This design was run with modified .lib files in place of the original ASAP7 PDK's. Gate delays, capacitances and power were changed (see the excerpt below), so these are not the results of the original ASAP7. The PDK's .lef, .gds and wire RC files are unchanged.

### src/rtl/training_sample_feeder.sv
// Dataset buffer and sequencer feeding (x1, x2, t) samples to the perceptron over a four-phase handshake.
// Optional epoch limit (DONE state, exhausted flag) is enabled by defining FEEDER_EPOCH_LIMIT_EN.
module training_sample_feeder #(
  parameter int DEPTH      = 64,
  parameter int AW         = 6,
  parameter int MAX_EPOCHS = 16
) (
  input  logic        clk,
  input  logic        rst,
  input  logic        clear,
  input  logic        wrEn,
  input  logic [6:0]  wrX1,
  input  logic [6:0]  wrX2,
  input  logic [1:0]  wrT,
  input  logic        loadDone,
  input  logic        requestFlag,
  output logic [31:0] nOutput,
  output logic [6:0]  x1Output,
  output logic [6:0]  x2Output,
  output logic [1:0]  tOutput,
  output logic        dataReady,
  output logic        full,
  output logic        empty,
  output logic        epochEnd,
  output logic [15:0] epochCount,
  output logic        exhausted
);

  typedef enum logic [2:0] {
    LOAD,
    SERVE,
    FETCH,
    READY
`ifdef FEEDER_EPOCH_LIMIT_EN
    , DONE
`endif
  } state_t;

  if ((1 << AW) < DEPTH || MAX_EPOCHS < 1) begin : g_bad_params
    $error("training_sample_feeder: AW too small for DEPTH or MAX_EPOCHS < 1");
  end

  state_t state, next_state;

  logic [15:0]   mem [DEPTH];
  logic [15:0]   ram_q;
  logic [AW-1:0] wr_ptr, rd_ptr;
  logic [AW:0]   count;
  logic [15:0]   epoch_next;
  logic          write_ok, load_go, read_go, release_go, last_sample;

  assign write_ok    = (state == LOAD) && wrEn && !full;
  // A write in the same cycle as loadDone counts toward the non-empty check.
  assign load_go     = (state == LOAD) && loadDone && ((count != '0) || write_ok);
  assign read_go     = (state == SERVE) && requestFlag;
  assign release_go  = (state == READY) && !requestFlag;
  assign last_sample = ({1'b0, rd_ptr} == (count - 1'b1));
  assign epoch_next  = (epochCount == 16'hFFFF) ? epochCount : epochCount + 16'd1;

  assign nOutput = 32'(count);
  assign full    = (count == (AW+1)'(DEPTH));
  assign empty   = (count == '0);

`ifdef FEEDER_EPOCH_LIMIT_EN
  logic limit_hit;
  assign limit_hit = release_go && last_sample && (32'(epoch_next) >= MAX_EPOCHS);
`else
  assign exhausted = 1'b0;
`endif

  always_ff @(posedge clk or negedge rst) begin
    if (!rst) state <= LOAD;
    else      state <= next_state;
  end

  always_comb begin
    next_state = state;
    if (clear) begin
      next_state = LOAD;
    end else begin
      case (state)
        LOAD:  if (load_go) next_state = SERVE;
        SERVE: if (requestFlag) next_state = FETCH;
        FETCH: next_state = READY;
        READY: begin
          if (!requestFlag) begin
`ifdef FEEDER_EPOCH_LIMIT_EN
            next_state = limit_hit ? DONE : SERVE;
`else
            next_state = SERVE;
`endif
          end
        end
`ifdef FEEDER_EPOCH_LIMIT_EN
        DONE:  next_state = DONE;
`endif
        default: next_state = LOAD;
      endcase
    end
  end

  // Sample RAM: never reset, contents survive clear.
  always_ff @(posedge clk) begin
    if (write_ok && !clear) mem[wr_ptr] <= {wrX1, wrX2, wrT};
    if (read_go && !clear)  ram_q <= mem[rd_ptr];
  end

  always_ff @(posedge clk or negedge rst) begin
    if (!rst) begin
      wr_ptr     <= '0;
      rd_ptr     <= '0;
      count      <= '0;
      x1Output   <= '0;
      x2Output   <= '0;
      tOutput    <= '0;
      dataReady  <= 1'b0;
      epochEnd   <= 1'b0;
      epochCount <= '0;
`ifdef FEEDER_EPOCH_LIMIT_EN
      exhausted  <= 1'b0;
`endif
    end else begin
      epochEnd <= 1'b0;
      if (clear) begin
        wr_ptr     <= '0;
        rd_ptr     <= '0;
        count      <= '0;
        dataReady  <= 1'b0;
        epochCount <= '0;
`ifdef FEEDER_EPOCH_LIMIT_EN
        exhausted  <= 1'b0;
`endif
      end else begin
        if (write_ok) begin
          wr_ptr <= wr_ptr + 1'b1;
          count  <= count + 1'b1;
        end
        if (load_go) rd_ptr <= '0;
        if (state == FETCH) begin
          x1Output  <= ram_q[15:9];
          x2Output  <= ram_q[8:2];
          tOutput   <= ram_q[1:0];
          dataReady <= 1'b1;
        end
        // Releasing the last sample of a pass wraps to sample 0 and closes the epoch.
        if (release_go) begin
          dataReady <= 1'b0;
          if (last_sample) begin
            rd_ptr     <= '0;
            epochEnd   <= 1'b1;
            epochCount <= epoch_next;
          end else begin
            rd_ptr <= rd_ptr + 1'b1;
          end
        end
`ifdef FEEDER_EPOCH_LIMIT_EN
        if (limit_hit) exhausted <= 1'b1;
`endif
      end
    end
  end

endmodule

### config.mk
export PLATFORM = asap7
export DESIGN_NAME = training_sample_feeder
export DESIGN_NICKNAME = d
export VERILOG_FILES = /design/src/rtl/training_sample_feeder.sv
export SDC_FILE = /design/constraint.sdc
export NUM_CORES = 1
export LEC_CHECK = 0
export ABC_AREA = 1
export BC_NLDM_LIB_FILES = /design/modified/asap7sc7p5t_AO_RVT_FF_nldm_211120.lib /design/modified/asap7sc7p5t_INVBUF_RVT_FF_nldm_220122.lib /design/modified/asap7sc7p5t_OA_RVT_FF_nldm_211120.lib /design/modified/asap7sc7p5t_SIMPLE_RVT_FF_nldm_211120.lib /design/modified/asap7sc7p5t_SEQ_RVT_FF_nldm_220123.lib
export BUFFER_PORTS_ARGS = -buffer_cell BUFx2_ASAP7_75t_R
export CELL_PAD_IN_SITES_DETAIL_PLACEMENT = 0
export CELL_PAD_IN_SITES_GLOBAL_PLACEMENT = 1
export CORE_MARGIN = 0.75
export CORE_UTILIZATION = 32
export CORNER = BC
export CTS_CLUSTER_DIAMETER = 10
export DETAILED_ROUTE_END_ITERATION = 6
export GPL_TIMING_DRIVEN = 0
export MAX_ROUTING_LAYER = M5
export PLACE_DENSITY = 0.64
export SYNTH_ARGS = -nofsm -noshare
export SYNTH_HDL_FRONTEND = slang
export SYNTH_SLANG_ARGS = --single-unit
### constraint.sdc
# times in ps, capacitances in fF
create_clock -name clk -period 225 [get_ports clk]
set_clock_uncertainty 20 [all_clocks]
set_input_delay 33.75 -clock clk [delete_from_list [all_inputs] [get_ports clk]]
set_output_delay 33.75 -clock clk [all_outputs]
set_load 0.5 [all_outputs]
### asap7_excerpts/config.mk
# From asap7/config.mk (excerpt)
# The design's config.mk overrides what is set with ?=.
export DONT_USE_CELLS          = *x1p*_ASAP7* *xp*_ASAP7*
export DONT_USE_CELLS          += SDF* ICG*
export IO_PLACER_H             ?= M4
export IO_PLACER_V             ?= M5
export PLACE_DENSITY ?= 0.60
export MIN_ROUTING_LAYER       ?= M2
export MIN_CLK_ROUTING_LAYER   ?= M4
export MAX_ROUTING_LAYER       ?= M7
### asap7_excerpts/tech.lef
# From asap7/lef/asap7_tech_1x_201209.lef (excerpt)
LAYER M2
  TYPE ROUTING ;
  DIRECTION HORIZONTAL ;
  WIDTH 0.018 ;
  PITCH 0.045 0.036 ;
END M2
LAYER M3
  TYPE ROUTING ;
  DIRECTION VERTICAL ;
  PITCH 0.036 ;
  WIDTH 0.018 ;
END M3
LAYER M4
  TYPE ROUTING ;
  DIRECTION HORIZONTAL ;
  PITCH 0.048 ;
  WIDTH 0.024 ;
END M4
LAYER M5
  TYPE ROUTING ;
  DIRECTION VERTICAL ;
  PITCH 0.048 ;
  WIDTH 0.024 ;
END M5
LAYER M6
  TYPE ROUTING ;
  DIRECTION HORIZONTAL ;
  PITCH 0.064 ;
  WIDTH 0.032 ;
END M6
LAYER M7
  TYPE ROUTING ;
  DIRECTION VERTICAL ;
  PITCH 0.064 ;
  WIDTH 0.032 ;
  TYPE ROUTING ;
  DIRECTION VERTICAL ;
END M7
# From asap7/lef/asap7sc7p5t_28_R_1x_220121a.lef (excerpt)
SITE asap7sc7p5t
  CLASS CORE ;
  SIZE 0.054 BY 0.270 ;
END asap7sc7p5t
### asap7_excerpts/setRC.tcl
# From asap7/setRC.tcl (excerpt)
# kohm/um and fF/um, for estimates until the routed wires are extracted.
set_layer_rc -layer M2 -resistance 4.62311E-02 -capacitance 1.84542E-01
set_layer_rc -layer M3 -resistance 3.63251E-02 -capacitance 1.53955E-01
set_layer_rc -layer M4 -resistance 2.03083E-02 -capacitance 1.89434E-01
set_layer_rc -layer M5 -resistance 1.93005E-02 -capacitance 1.71593E-01
set_layer_rc -layer M6 -resistance 1.18619E-02 -capacitance 1.76146E-01
set_layer_rc -layer M7 -resistance 1.25311E-02 -capacitance 1.47030E-01
set_wire_rc -signal -resistance 3.23151E-02 -capacitance 1.73323E-01
set_wire_rc -clock -resistance 5.13971E-02 -capacitance 1.44549E-01
### asap7_excerpts/modified/cells.lib
/* modified .lib: these are not the original PDK's values */
/* An excerpt, not the whole library; the values are the modified ones that the flow read. Cells:
   for some kinds of gate, the type with the most total area after synthesis. Some cells of the
   worst setup path after synthesis are included. Delay tables are given for some arcs of that path,
   cut to the rows and columns near its slews and loads. Where several tables fit an arc's edges,
   the slowest sets its delay; tables that set no delay on this path are left out. Further tables
   are examples, with their first few index points only. All files have the units and conditions of
   the first. Everything else is left out. */
/* /design/modified/asap7sc7p5t_AO_RVT_FF_nldm_211120.lib (modified) */
library (asap7sc7p5t_AO_RVT_FF_nldm_211120) {
  delay_model : table_lookup;
  capacitive_load_unit (1,ff);
  leakage_power_unit : "1pW";
  time_unit : "1ps";
  voltage_unit : "1V";
  nom_voltage : 0.77;
  lu_table_template (delay_template_7x7_x1) {
    variable_1 : input_net_transition;
    variable_2 : total_output_net_capacitance;
  }
  power_lut_template (power_template_7x7_x1) {
    variable_1 : input_transition_time;
    variable_2 : total_output_net_capacitance;
  }
  cell (AO21x1_ASAP7_75t_R) {
    area : 0.08748;
    leakage_power () {
      value : 110.72;
    }
    pin (Y) {
      direction : output;
      function : "(A1 * A2) + (B)";
      max_capacitance : 46.08;
      internal_power () {
        related_pin : "B";
        when : "(!A1 * !A2)";
        rise_power (power_template_7x7_x1) {
          index_1 ("5, 10, 20");
          index_2 ("0.72, 1.44");
          values ( \
            "0.21674, 0.226936", \
            "0.206333, 0.214723", \
            "0.200239, 0.207845" \
          );
        }
      }
    }
    pin (A1) {
      direction : input;
      capacitance : 0.638608;
    }
    pin (A2) {
      direction : input;
      capacitance : 0.653198;
    }
    pin (B) {
      direction : input;
      capacitance : 0.653497;
    }
  }
  cell (AO21x2_ASAP7_75t_R) {
    area : 0.10206;
    pin (Y) {
      direction : output;
      function : "(A1 * A2) + (B)";
      max_capacitance : 92.16;
      timing () {
        related_pin : "B";
        timing_sense : positive_unate;
        timing_type : combinational;
        when : "(!A1 * A2)";
        cell_rise (delay_template_7x7_x1) {
          index_1 ("5, 10");
          index_2 ("1.44, 2.88");
          values ( \
            "7.44817, 8.87393", \
            "8.43954, 9.86416" \
          );
        }
      }
    }
    pin (A1) {
      direction : input;
      capacitance : 0.638224;
    }
    pin (A2) {
      direction : input;
      capacitance : 0.654625;
    }
    pin (B) {
      direction : input;
      capacitance : 0.654885;
    }
  }
}
/* /design/modified/asap7sc7p5t_INVBUF_RVT_FF_nldm_220122.lib (modified) */
library (asap7sc7p5t_INVBUF_RVT_FF_nldm_211120) {
  lu_table_template (delay_template_7x7_x1) {
    variable_1 : input_net_transition;
    variable_2 : total_output_net_capacitance;
  }
  cell (BUFx12f_ASAP7_75t_R) {
    area : 0.26244;
    pin (Y) {
      direction : output;
      function : "A";
      max_capacitance : 368.64;
      timing () {
        related_pin : "A";
        timing_sense : positive_unate;
        timing_type : combinational;
        cell_rise (delay_template_7x7_x1) {
          index_1 ("5, 10, 20");
          index_2 ("11.52, 23.04");
          values ( \
            "10.358, 12.8013", \
            "11.5105, 13.9517", \
            "13.4178, 15.8693" \
          );
        }
      }
    }
    pin (A) {
      direction : input;
      capacitance : 3.04405;
    }
  }
  cell (BUFx2_ASAP7_75t_R) {
    area : 0.0729;
    leakage_power () {
      value : 66.1037;
    }
    pin (Y) {
      direction : output;
      function : "A";
      max_capacitance : 92.16;
    }
    pin (A) {
      direction : input;
      capacitance : 0.675139;
    }
  }
  cell (BUFx6f_ASAP7_75t_R) {
    area : 0.1458;
    pin (Y) {
      direction : output;
      function : "A";
      max_capacitance : 184.32;
      timing () {
        related_pin : "A";
        timing_sense : positive_unate;
        timing_type : combinational;
        cell_rise (delay_template_7x7_x1) {
          index_1 ("5, 10, 20");
          index_2 ("5.76, 11.52");
          values ( \
            "9.78751, 12.02", \
            "10.9784, 13.1915", \
            "12.9201, 15.1428" \
          );
        }
      }
    }
    pin (A) {
      direction : input;
      capacitance : 1.5598;
    }
  }
  cell (INVx1_ASAP7_75t_R) {
    area : 0.04374;
    leakage_power () {
      value : 22.8313;
    }
    pin (Y) {
      direction : output;
      function : "!A";
      max_capacitance : 46.08;
      timing () {
        related_pin : "A";
        timing_sense : negative_unate;
        timing_type : combinational;
        cell_rise (delay_template_7x7_x1) {
          index_1 ("5, 10");
          index_2 ("0.72, 1.44, 2.88");
          values ( \
            "3.91253, 5.40021, 8.31334", \
            "5.02593, 6.66703, 9.56703" \
          );
        }
      }
    }
    pin (A) {
      direction : input;
      capacitance : 0.929854;
    }
  }
}
/* /design/modified/asap7sc7p5t_OA_RVT_FF_nldm_211120.lib (modified) */
library (asap7sc7p5t_OA_RVT_FF_nldm_211120) {
  lu_table_template (delay_template_7x7_x1) {
    variable_1 : input_net_transition;
    variable_2 : total_output_net_capacitance;
  }
  cell (OA21x2_ASAP7_75t_R) {
    area : 0.10206;
    leakage_power () {
      value : 127.864;
    }
    pin (Y) {
      direction : output;
      function : "(A1 * B) + (A2 * B)";
      max_capacitance : 92.16;
      timing () {
        related_pin : "A1";
        timing_sense : positive_unate;
        timing_type : combinational;
        cell_rise (delay_template_7x7_x1) {
          index_1 ("5, 10, 20");
          index_2 ("1.44, 2.88");
          values ( \
            "11.5195, 13.3833", \
            "12.5959, 14.4601", \
            "14.6596, 16.5046" \
          );
        }
      }
    }
    pin (A1) {
      direction : input;
      capacitance : 0.754396;
    }
    pin (A2) {
      direction : input;
      capacitance : 0.791158;
    }
    pin (B) {
      direction : input;
      capacitance : 0.776312;
    }
  }
}
/* /design/modified/asap7sc7p5t_SIMPLE_RVT_FF_nldm_211120.lib (modified) */
library (asap7sc7p5t_SIMPLE_RVT_FF_nldm_250407) {
  lu_table_template (delay_template_7x7) {
    variable_1 : input_net_transition;
    variable_2 : total_output_net_capacitance;
  }
  power_lut_template (power_template_7x7) {
    variable_1 : input_transition_time;
    variable_2 : total_output_net_capacitance;
  }
  cell (AND3x1_ASAP7_75t_R) {
    area : 0.08748;
    cell_leakage_power : 67.7064;
    leakage_power () {
      value : 67.7064;
    }
    pin (Y) {
      direction : output;
      function : "(A * B * C)";
      max_capacitance : 46.08;
      timing () {
        related_pin : "A";
        timing_sense : positive_unate;
        timing_type : combinational;
        cell_fall (delay_template_7x7) {
          index_1 ("5, 10, 20");
          index_2 ("1.44, 2.88");
          values ( \
            "8.40489, 10.8118", \
            "9.51075, 11.9293", \
            "11.2211, 13.6809" \
          );
        }
      }
    }
    pin (A) {
      direction : input;
      capacitance : 0.653322;
    }
    pin (B) {
      direction : input;
      capacitance : 0.612447;
    }
    pin (C) {
      direction : input;
      capacitance : 0.645417;
    }
  }
  cell (NAND2x1_ASAP7_75t_R) {
    area : 0.08748;
    cell_leakage_power : 62.0694;
    leakage_power () {
      value : 62.0694;
    }
    pin (Y) {
      direction : output;
      function : "(!A) + (!B)";
      max_capacitance : 46.08;
      timing () {
        related_pin : "A";
        timing_sense : negative_unate;
        timing_type : combinational;
        cell_rise (delay_template_7x7) {
          index_1 ("5, 10");
          index_2 ("0.72, 1.44");
          values ( \
            "7.83249, 9.85477", \
            "9.48792, 11.5223" \
          );
        }
      }
    }
    pin (A) {
      direction : input;
      capacitance : 1.20846;
    }
    pin (B) {
      direction : input;
      capacitance : 1.21022;
    }
  }
  cell (NOR2x1_ASAP7_75t_R) {
    area : 0.08748;
    cell_leakage_power : 63.3046;
    leakage_power () {
      value : 63.3046;
    }
    pin (Y) {
      direction : output;
      function : "(!A * !B)";
      max_capacitance : 46.08;
      internal_power () {
        related_pin : "B";
        rise_power (power_template_7x7) {
          index_1 ("5, 10, 20");
          index_2 ("0.72, 1.44, 2.88");
          values ( \
            "0.693505, 0.709532, 0.722422", \
            "0.675686, 0.688977, 0.706492", \
            "0.672537, 0.679281, 0.690451" \
          );
        }
      }
    }
    pin (A) {
      direction : input;
      capacitance : 1.48164;
    }
    pin (B) {
      direction : input;
      capacitance : 1.5017;
    }
  }
  cell (NOR2x2_ASAP7_75t_R) {
    area : 0.1458;
    pin (Y) {
      direction : output;
      function : "(!A * !B)";
      max_capacitance : 92.16;
      timing () {
        related_pin : "B";
        timing_sense : negative_unate;
        timing_type : combinational;
        cell_rise (delay_template_7x7) {
          index_1 ("5, 10");
          index_2 ("5.76, 11.52, 23.04");
          values ( \
            "9.502, 15.4834, 27.3537", \
            "10.7233, 16.7246, 28.6183" \
          );
        }
      }
    }
    pin (A) {
      direction : input;
      capacitance : 2.8673;
    }
    pin (B) {
      direction : input;
      capacitance : 3.02815;
    }
  }
  cell (OR2x2_ASAP7_75t_R) {
    area : 0.08748;
    cell_leakage_power : 96.1191;
    leakage_power () {
      value : 96.1191;
    }
    pin (Y) {
      direction : output;
      function : "(A) + (B)";
      max_capacitance : 92.16;
      timing () {
        related_pin : "A";
        timing_sense : positive_unate;
        timing_type : combinational;
        cell_rise (delay_template_7x7) {
          index_1 ("5, 10");
          index_2 ("1.44, 2.88, 5.76");
          values ( \
            "10.7128, 12.4793, 15.5933", \
            "11.8833, 13.6452, 16.7651" \
          );
        }
      }
    }
    pin (A) {
      direction : input;
      capacitance : 0.757837;
    }
    pin (B) {
      direction : input;
      capacitance : 0.755095;
    }
  }
  cell (TIEHIx1_ASAP7_75t_R) {
    area : 0.04374;
    cell_leakage_power : 0.994573;
    leakage_power () {
      value : 0.994573;
    }
    pin (H) {
      direction : output;
      function : "1";
    }
  }
  cell (XOR2x2_ASAP7_75t_R) {
    area : 0.16038;
    cell_leakage_power : 108.827;
    leakage_power () {
      value : 108.827;
    }
    pin (Y) {
      direction : output;
      function : "(A * !B) + (!A * B)";
      max_capacitance : 92.16;
      timing () {
        related_pin : "A";
        timing_sense : non_unate;
        timing_type : combinational;
        cell_rise (delay_template_7x7) {
          index_1 ("5, 10, 20");
          index_2 ("1.44, 2.88");
          values ( \
            "23.0015, 25.5757", \
            "24.4626, 27.0409", \
            "27.0036, 29.5841" \
          );
        }
      }
    }
    pin (A) {
      direction : input;
      capacitance : 1.03566;
    }
    pin (B) {
      direction : input;
      capacitance : 1.12501;
    }
  }
}
/* /design/modified/asap7sc7p5t_SEQ_RVT_FF_nldm_220123.lib (modified) */
library (asap7sc7p5t_SEQ_RVT_FF_nldm_220123) {
  lu_table_template (delay_template_7x7) {
    variable_1 : input_net_transition;
    variable_2 : total_output_net_capacitance;
  }
  power_lut_template (passive_power_template_7x1) {
    variable_1 : input_transition_time;
  }
  cell (DFFASRHQNx1_ASAP7_75t_R) {
    area : 0.37908;
    pin (QN) {
      direction : output;
      function : "IQN";
      max_capacitance : 46.08;
      timing () {
        related_pin : "CLK";
        timing_sense : non_unate;
        timing_type : rising_edge;
        cell_fall (delay_template_7x7) {
          index_1 ("5, 10, 20");
          index_2 ("5.76, 11.52");
          values ( \
            "35.5256, 45.3132", \
            "36.4927, 46.2799", \
            "38.2599, 48.0454" \
          );
        }
      }
    }
    pin (CLK) {
      direction : input;
      capacitance : 0.639003;
    }
    pin (D) {
      direction : input;
      capacitance : 0.791755;
    }
    pin (RESETN) {
      direction : input;
      capacitance : 1.01969;
    }
    pin (SETN) {
      direction : input;
      capacitance : 1.47886;
    }
    ff (IQN,IQNN) {
      clear : "!SETN";
      clocked_on : "CLK";
      next_state : "!D";
      preset : "!RESETN";
    }
  }
  cell (DFFHQNx1_ASAP7_75t_R) {
    area : 0.2916;
    leakage_power () {
      value : 162.754;
    }
    pin (QN) {
      direction : output;
      function : "IQN";
      max_capacitance : 46.08;
    }
    pin (CLK) {
      direction : input;
      capacitance : 0.662953;
      internal_power () {
        when : "(!D * !QN)";
        fall_power (passive_power_template_7x1) {
          index_1 ("5, 10, 20");
          values ( \
            "0.781034, 0.774729, 0.769118" \
          );
        }
      }
    }
    pin (D) {
      direction : input;
      capacitance : 0.789114;
    }
    ff (IQN,IQNN) {
      clocked_on : "CLK";
      next_state : "!D";
    }
  }
}
The following results are with the modified .lib, not the original.
The excerpt's cells in the synthesized netlist --
Cells by type:
- DFFHQNx1 | number 1040, total area 303.264 µm²
- AO21x1 | number 1337, total area 116.961 µm²
- NOR2x1 | number 955, total area 83.543 µm²
- BUFx2 | number 454, total area 33.097 µm²
- DFFASRHQNx1 | number 55, total area 20.849 µm²
- INVx1 | number 399, total area 17.452 µm²
- AND3x1 | number 181, total area 15.834 µm²
- OA21x2 | number 145, total area 14.799 µm²
- BUFx6f | number 54, total area 7.873 µm²
- BUFx12f | number 26, total area 6.823 µm²
- AO21x2 | number 59, total area 6.022 µm²
- NAND2x1 | number 68, total area 5.949 µm²
- XOR2x2 | number 18, total area 2.887 µm²
- OR2x2 | number 20, total area 1.750 µm²
- NOR2x2 | number 1, total area 0.146 µm²
- TIEHIx1 | number 1, total area 0.044 µm²
- other types (26) | number 854, total area 107.425 µm²
- all cells | number 5667, total area 744.717 µm²

Worst setup path after synthesis, arc by arc --
No wires, ideal clock.
Start of the path: path kind reg2reg, launch clock arrival 0.0 ps
Arc by arc:
- DFFASRHQNx1 | arc CLK->QN, edge in and out rise->fall, input slew 0.0 ps, fanout 6, load capacitance 5.81 fF, cell delay 34.6 ps, arrival at the output 34.6 ps
- AND2x4 | arc A->Y, edge in and out fall->fall, input slew 25.6 ps, fanout 6, load capacitance 6.09 fF, cell delay 16.0 ps, arrival at the output 50.6 ps
- AND3x4 | arc A->Y, edge in and out fall->fall, input slew 7.9 ps, fanout 4, load capacitance 4.01 fF, cell delay 13.1 ps, arrival at the output 63.7 ps
- AND3x1 | arc A->Y, edge in and out fall->fall, input slew 7.1 ps, fanout 1, load capacitance 1.56 fF, cell delay 9.1 ps, arrival at the output 72.8 ps
- BUFx6f | arc A->Y, edge in and out fall->fall, input slew 7.1 ps, fanout 3, load capacitance 4.39 fF, cell delay 10.1 ps, arrival at the output 82.8 ps
- NOR2x2 | arc B->Y, edge in and out fall->rise, input slew 5.4 ps, fanout 9, load capacitance 6.61 fF, cell delay 10.5 ps, arrival at the output 93.3 ps
- AND3x1 | arc A->Y, edge in and out rise->rise, input slew 18.7 ps, fanout 1, load capacitance 1.56 fF, cell delay 15.5 ps, arrival at the output 108.8 ps
- BUFx6f | arc A->Y, edge in and out rise->rise, input slew 9.7 ps, fanout 10, load capacitance 7.43 fF, cell delay 11.6 ps, arrival at the output 120.4 ps
- AND3x1 | arc A->Y, edge in and out rise->rise, input slew 8.2 ps, fanout 1, load capacitance 1.56 fF, cell delay 13.7 ps, arrival at the output 134.1 ps
- BUFx6f | arc A->Y, edge in and out rise->rise, input slew 9.8 ps, fanout 10, load capacitance 10.49 fF, cell delay 12.8 ps, arrival at the output 146.8 ps
- BUFx12f | arc A->Y, edge in and out rise->rise, input slew 10.6 ps, fanout 10, load capacitance 15.60 fF, cell delay 12.5 ps, arrival at the output 159.3 ps
- BUFx6f | arc A->Y, edge in and out rise->rise, input slew 9.7 ps, fanout 10, load capacitance 6.52 fF, cell delay 11.2 ps, arrival at the output 170.5 ps
- AND3x1 | arc A->Y, edge in and out rise->rise, input slew 7.5 ps, fanout 1, load capacitance 0.65 fF, cell delay 11.3 ps, arrival at the output 181.8 ps
- AO21x2 | arc B->Y, edge in and out rise->rise, input slew 6.1 ps, fanout 1, load capacitance 0.79 fF, cell delay 7.0 ps, arrival at the output 188.8 ps
At the end point: arrival 188.8 ps, data required time 195.7 ps, setup slack 6.8 ps

The following results are with the modified .lib, not the original.
==> flow_metrics.env <==
export IMPL_async_flop_share=0.0502
export IMPL_dp_cells=6242
export IMPL_synth_cell_types=42
export IMPL_drv_slew=0
export IMPL_wl_m2_um=12300
export IMPL_wl_um=35700
export IMPL_grt_usage=0.212
export IMPL_cts_root_buffer="BUFx16f"
export IMPL_clk_path_buf_depth=3
export IMPL_outcome="finished with violations"
export IMPL_cts_inserted_buffers=60
export IMPL_synth_top_area_share=0.407
export IMPL_wl_m3_um=16300
export IMPL_synthXorXnorAreaFrac=0.00388
export IMPL_port_buffers=50
export IMPL_cts_sinks=1095
export IMPL_reg2reg_slack_ps=-22
export IMPL_drt_pass1_iter_count=6
export IMPL_synth_top_area_cell="DFFHQNx1"
export IMPL_synth_comb_area_leader="compound AO/OA/AOI/OAI gates"
export IMPL_yosysWarningCount=1
export IMPL_synthTopCellsByCount="AO21x1, DFFHQNx1, NOR2x1"
export IMPL_grt_pass1_wl_um=44100
export IMPL_fp_dieW_um=49.7
export IMPL_min_period_ps=247
export IMPL_fin_util=0.361
export IMPL_area_growth_pct=12.4
export IMPL_ant_nets=0
export IMPL_io_pins=91
export IMPL_hold_path_class="register to register"
export IMPL_crit_type="register to register"
export IMPL_fp_row_count=178
export IMPL_grt_pass1_vias=47183
export IMPL_cts_tree="done"
export IMPL_critical_path_max_fanout=10
export IMPL_p_total_mw=21.5
export IMPL_synth_simple_gate_area_frac=0.158
export IMPL_core_region_area_sq_um=2320
export IMPL_dp_hpwl_um=23600
export IMPL_worstMarginPinSlew_ps=133
export IMPL_via_count=63411
export IMPL_drc=0
export IMPL_start_util=0.321
export IMPL_maxCapViolCount=0
export IMPL_clk_pin_slew_worst_paths_ps=15
export IMPL_vdd_drop_max_mv=19.6
export IMPL_fmax_mhz=4050
export IMPL_die_h_um=49.7
export IMPL_endpoint_kind="register"
export IMPL_place_congestion=0.801
export IMPL_whs_path_depth=1
export IMPL_violations="setup timing"
export IMPL_grt_max_degree=32
export IMPL_wl_m4_um=5820
export IMPL_power_density_nw_per_um2=25700
export IMPL_synth_area_leaders="DFFHQNx1, AO21x1, NOR2x1"
export IMPL_grt_overflow=0
export IMPL_die_area_sq_um=2470
export IMPL_nNetsFinal=6118
export IMPL_cp_start_kind="register"
export IMPL_yosysSeqAreaShare=0.435
export IMPL_finalWorstSetupSlack_ps=-21.9
export IMPL_synth_area_sq_um=745
export IMPL_drtIter0Drc=1697
export IMPL_synth_most_common_cell="AO21x1"
export IMPL_relSlewSlack=0.586
export IMPL_synth_fa_ha_area_frac=0
export IMPL_period_share=1.10
export IMPL_clkLatencyLatePin_ps=75
export IMPL_drive_gt1_frac=0.240
export IMPL_r2r_cells=12
export IMPL_synthCells=5667
export IMPL_setup_viol=62
export IMPL_synth_compound_area_frac=0.310
export IMPL_synth_top_flop_cell="DFFHQNx1"
export IMPL_crit_arrival_ps=285
export IMPL_wire_per_inst_um=5.41
export IMPL_ys_ff_latch=1095
export IMPL_holdWs_ps=1.11
export IMPL_htreeDepth=2
export IMPL_final_hold_viol_count=0
export IMPL_synth_avg_cell_area_sq_um=0.131
export IMPL_diodes=0
export IMPL_via_per_inst=9.62
export IMPL_final_cells=6593
export IMPL_worstPathRequired_ps=263
export IMPL_rsz0062_at_grt="yes"
export IMPL_leakage_nw=676
[where the power goes]
part           leakage (nW)  total, mW  internal (mW)  switching [mW]
Sequential              156       8.63           8.34           0.294
Clock                  23.3       10.4           6.79            3.56
Combinational           497       2.50           1.31            1.18
Total                   676       21.5           16.4            5.04
[area by class of cell]
| class | count | area [sq um] |
|---|---|---|
| repair buffers | 292 | 27.9 |
| well taps | 446 | 13.0 |
| multi-input cells | 3591 | 354 |
| clock inverters | 34 | 4.74 |
| plain buffers | 565 | 63.9 |
| clock buffers | 79 | 27.8 |
| flip-flops and latches | 1095 | 324 |
| fillers | 10816 | 1480 |
| tie cells | 81 | 3.54 |
| repair inverters | 2 | 0.175 |
| inverters | 408 | 18.3 |
[logic make-up (layout without fill, tap and decap cells)]
kind of cell / count (synthesis) / in the layout
other cells: 2 / 81
simple gates: 1314 / 1315
compound gates: 2258 / 2258
xor+xnor: 18 / 18
buf+inv: 980 / 1380
flops: 1095 / 1095
[cells in the final DEF (no fill, tap or decap), types with 38 or more instances in the layout]
cell / synthesis / final
AO21x1: 1337 / 1333
DFFHQNx1: 1040 / 1040
NOR2x1: 955 / 940
BUFx2: 454 / 457
INVx1: 399 / 395
AOI21x1: 364 / 364
AND3x1: 181 / 171
BUFx3: 35 / 163
OA21x2: 145 / 145
BUFx6f: 54 / 107
BUFx12f: 26 / 90
OA211x2: 89 / 89
AO221x1: 70 / 70
NAND2x1: 68 / 67
AO21x2: 59 / 63
BUFx24: 0 / 56
DFFASRHQNx1: 55 / 55
TIEHIx1: 1 / 55
BUFx4f: 3 / 47
AND2x4: 35 / 41
OA22x2: 38 / 38
[state kept, by name, indices dropped and copies added, names as in the netlist]
register and cells:
mem 1024, epochCount 16, ram_q 16, count 7
x1Output 7, x2Output 7, rd_ptr 6, wr_ptr 6
state 2, tOutput 2, dataReady 1, epochEnd 1
[stage by stage]
| step | area [sq um] | setup WS, ps | setup TNS, ps |
|---|---|---|---|
| floorplan | 748 | 6.83 | 0 |
| global placement | 765 | -61.9 | -15375 |
| detailed placement | 765 | -61.4 | -15402 |
| CTS | 822 | -4.13 | -45.7 |
| global route | 837 | -21.1 | -538 |
| finish | 837 | -21.9 | -251 |
[critical path: stages, from the launching register on]
cell         delay (ps)
DFFASRHQNx1          28
BUFx6f               11
BUFx12f              13
INVx8                 5
BUFx3                11
BUFx6f               11
BUFx6f               22
AOI21x1              15
OA22x2               14
AOI221x1             15
INVx1                10
AOI21x1               6
AOI21x1               6
[worst paths after layout]
check | from | to
min reg2reg | ram_q[10] | x1Output[1]
max in group asynchronous | rst | wr_ptr[3]
max | rd_ptr[0] | ram_q[2]
max reg2reg | rd_ptr[0] | ram_q[2]
min in group asynchronous | rst | count[2]
min | ram_q[10] | x1Output[1]
[repair_timing]
item / in CTS / in global routing
setup buffers: 51 / 61
hold buffers: 95 / 0
cloned: 15 / 24
gates resized for setup: 358 / 195
pin swaps: 47 / 59
setup endpoints to repair: 1016 / 662
endpoints found under the hold margin: 805 / 0
[metal layers]
metal  share of wire  vias to the layer above  track usage
M3              0.46                     6628        0.319
M2              0.34                    36251        0.363
M5             0.037                        0       0.0350
M7                 0                        -            -
M6                 0                        0            -
M4              0.16                      782       0.0809
M1                 -                    19750            -
No activity file was read; power rests on OpenSTA's default activity.
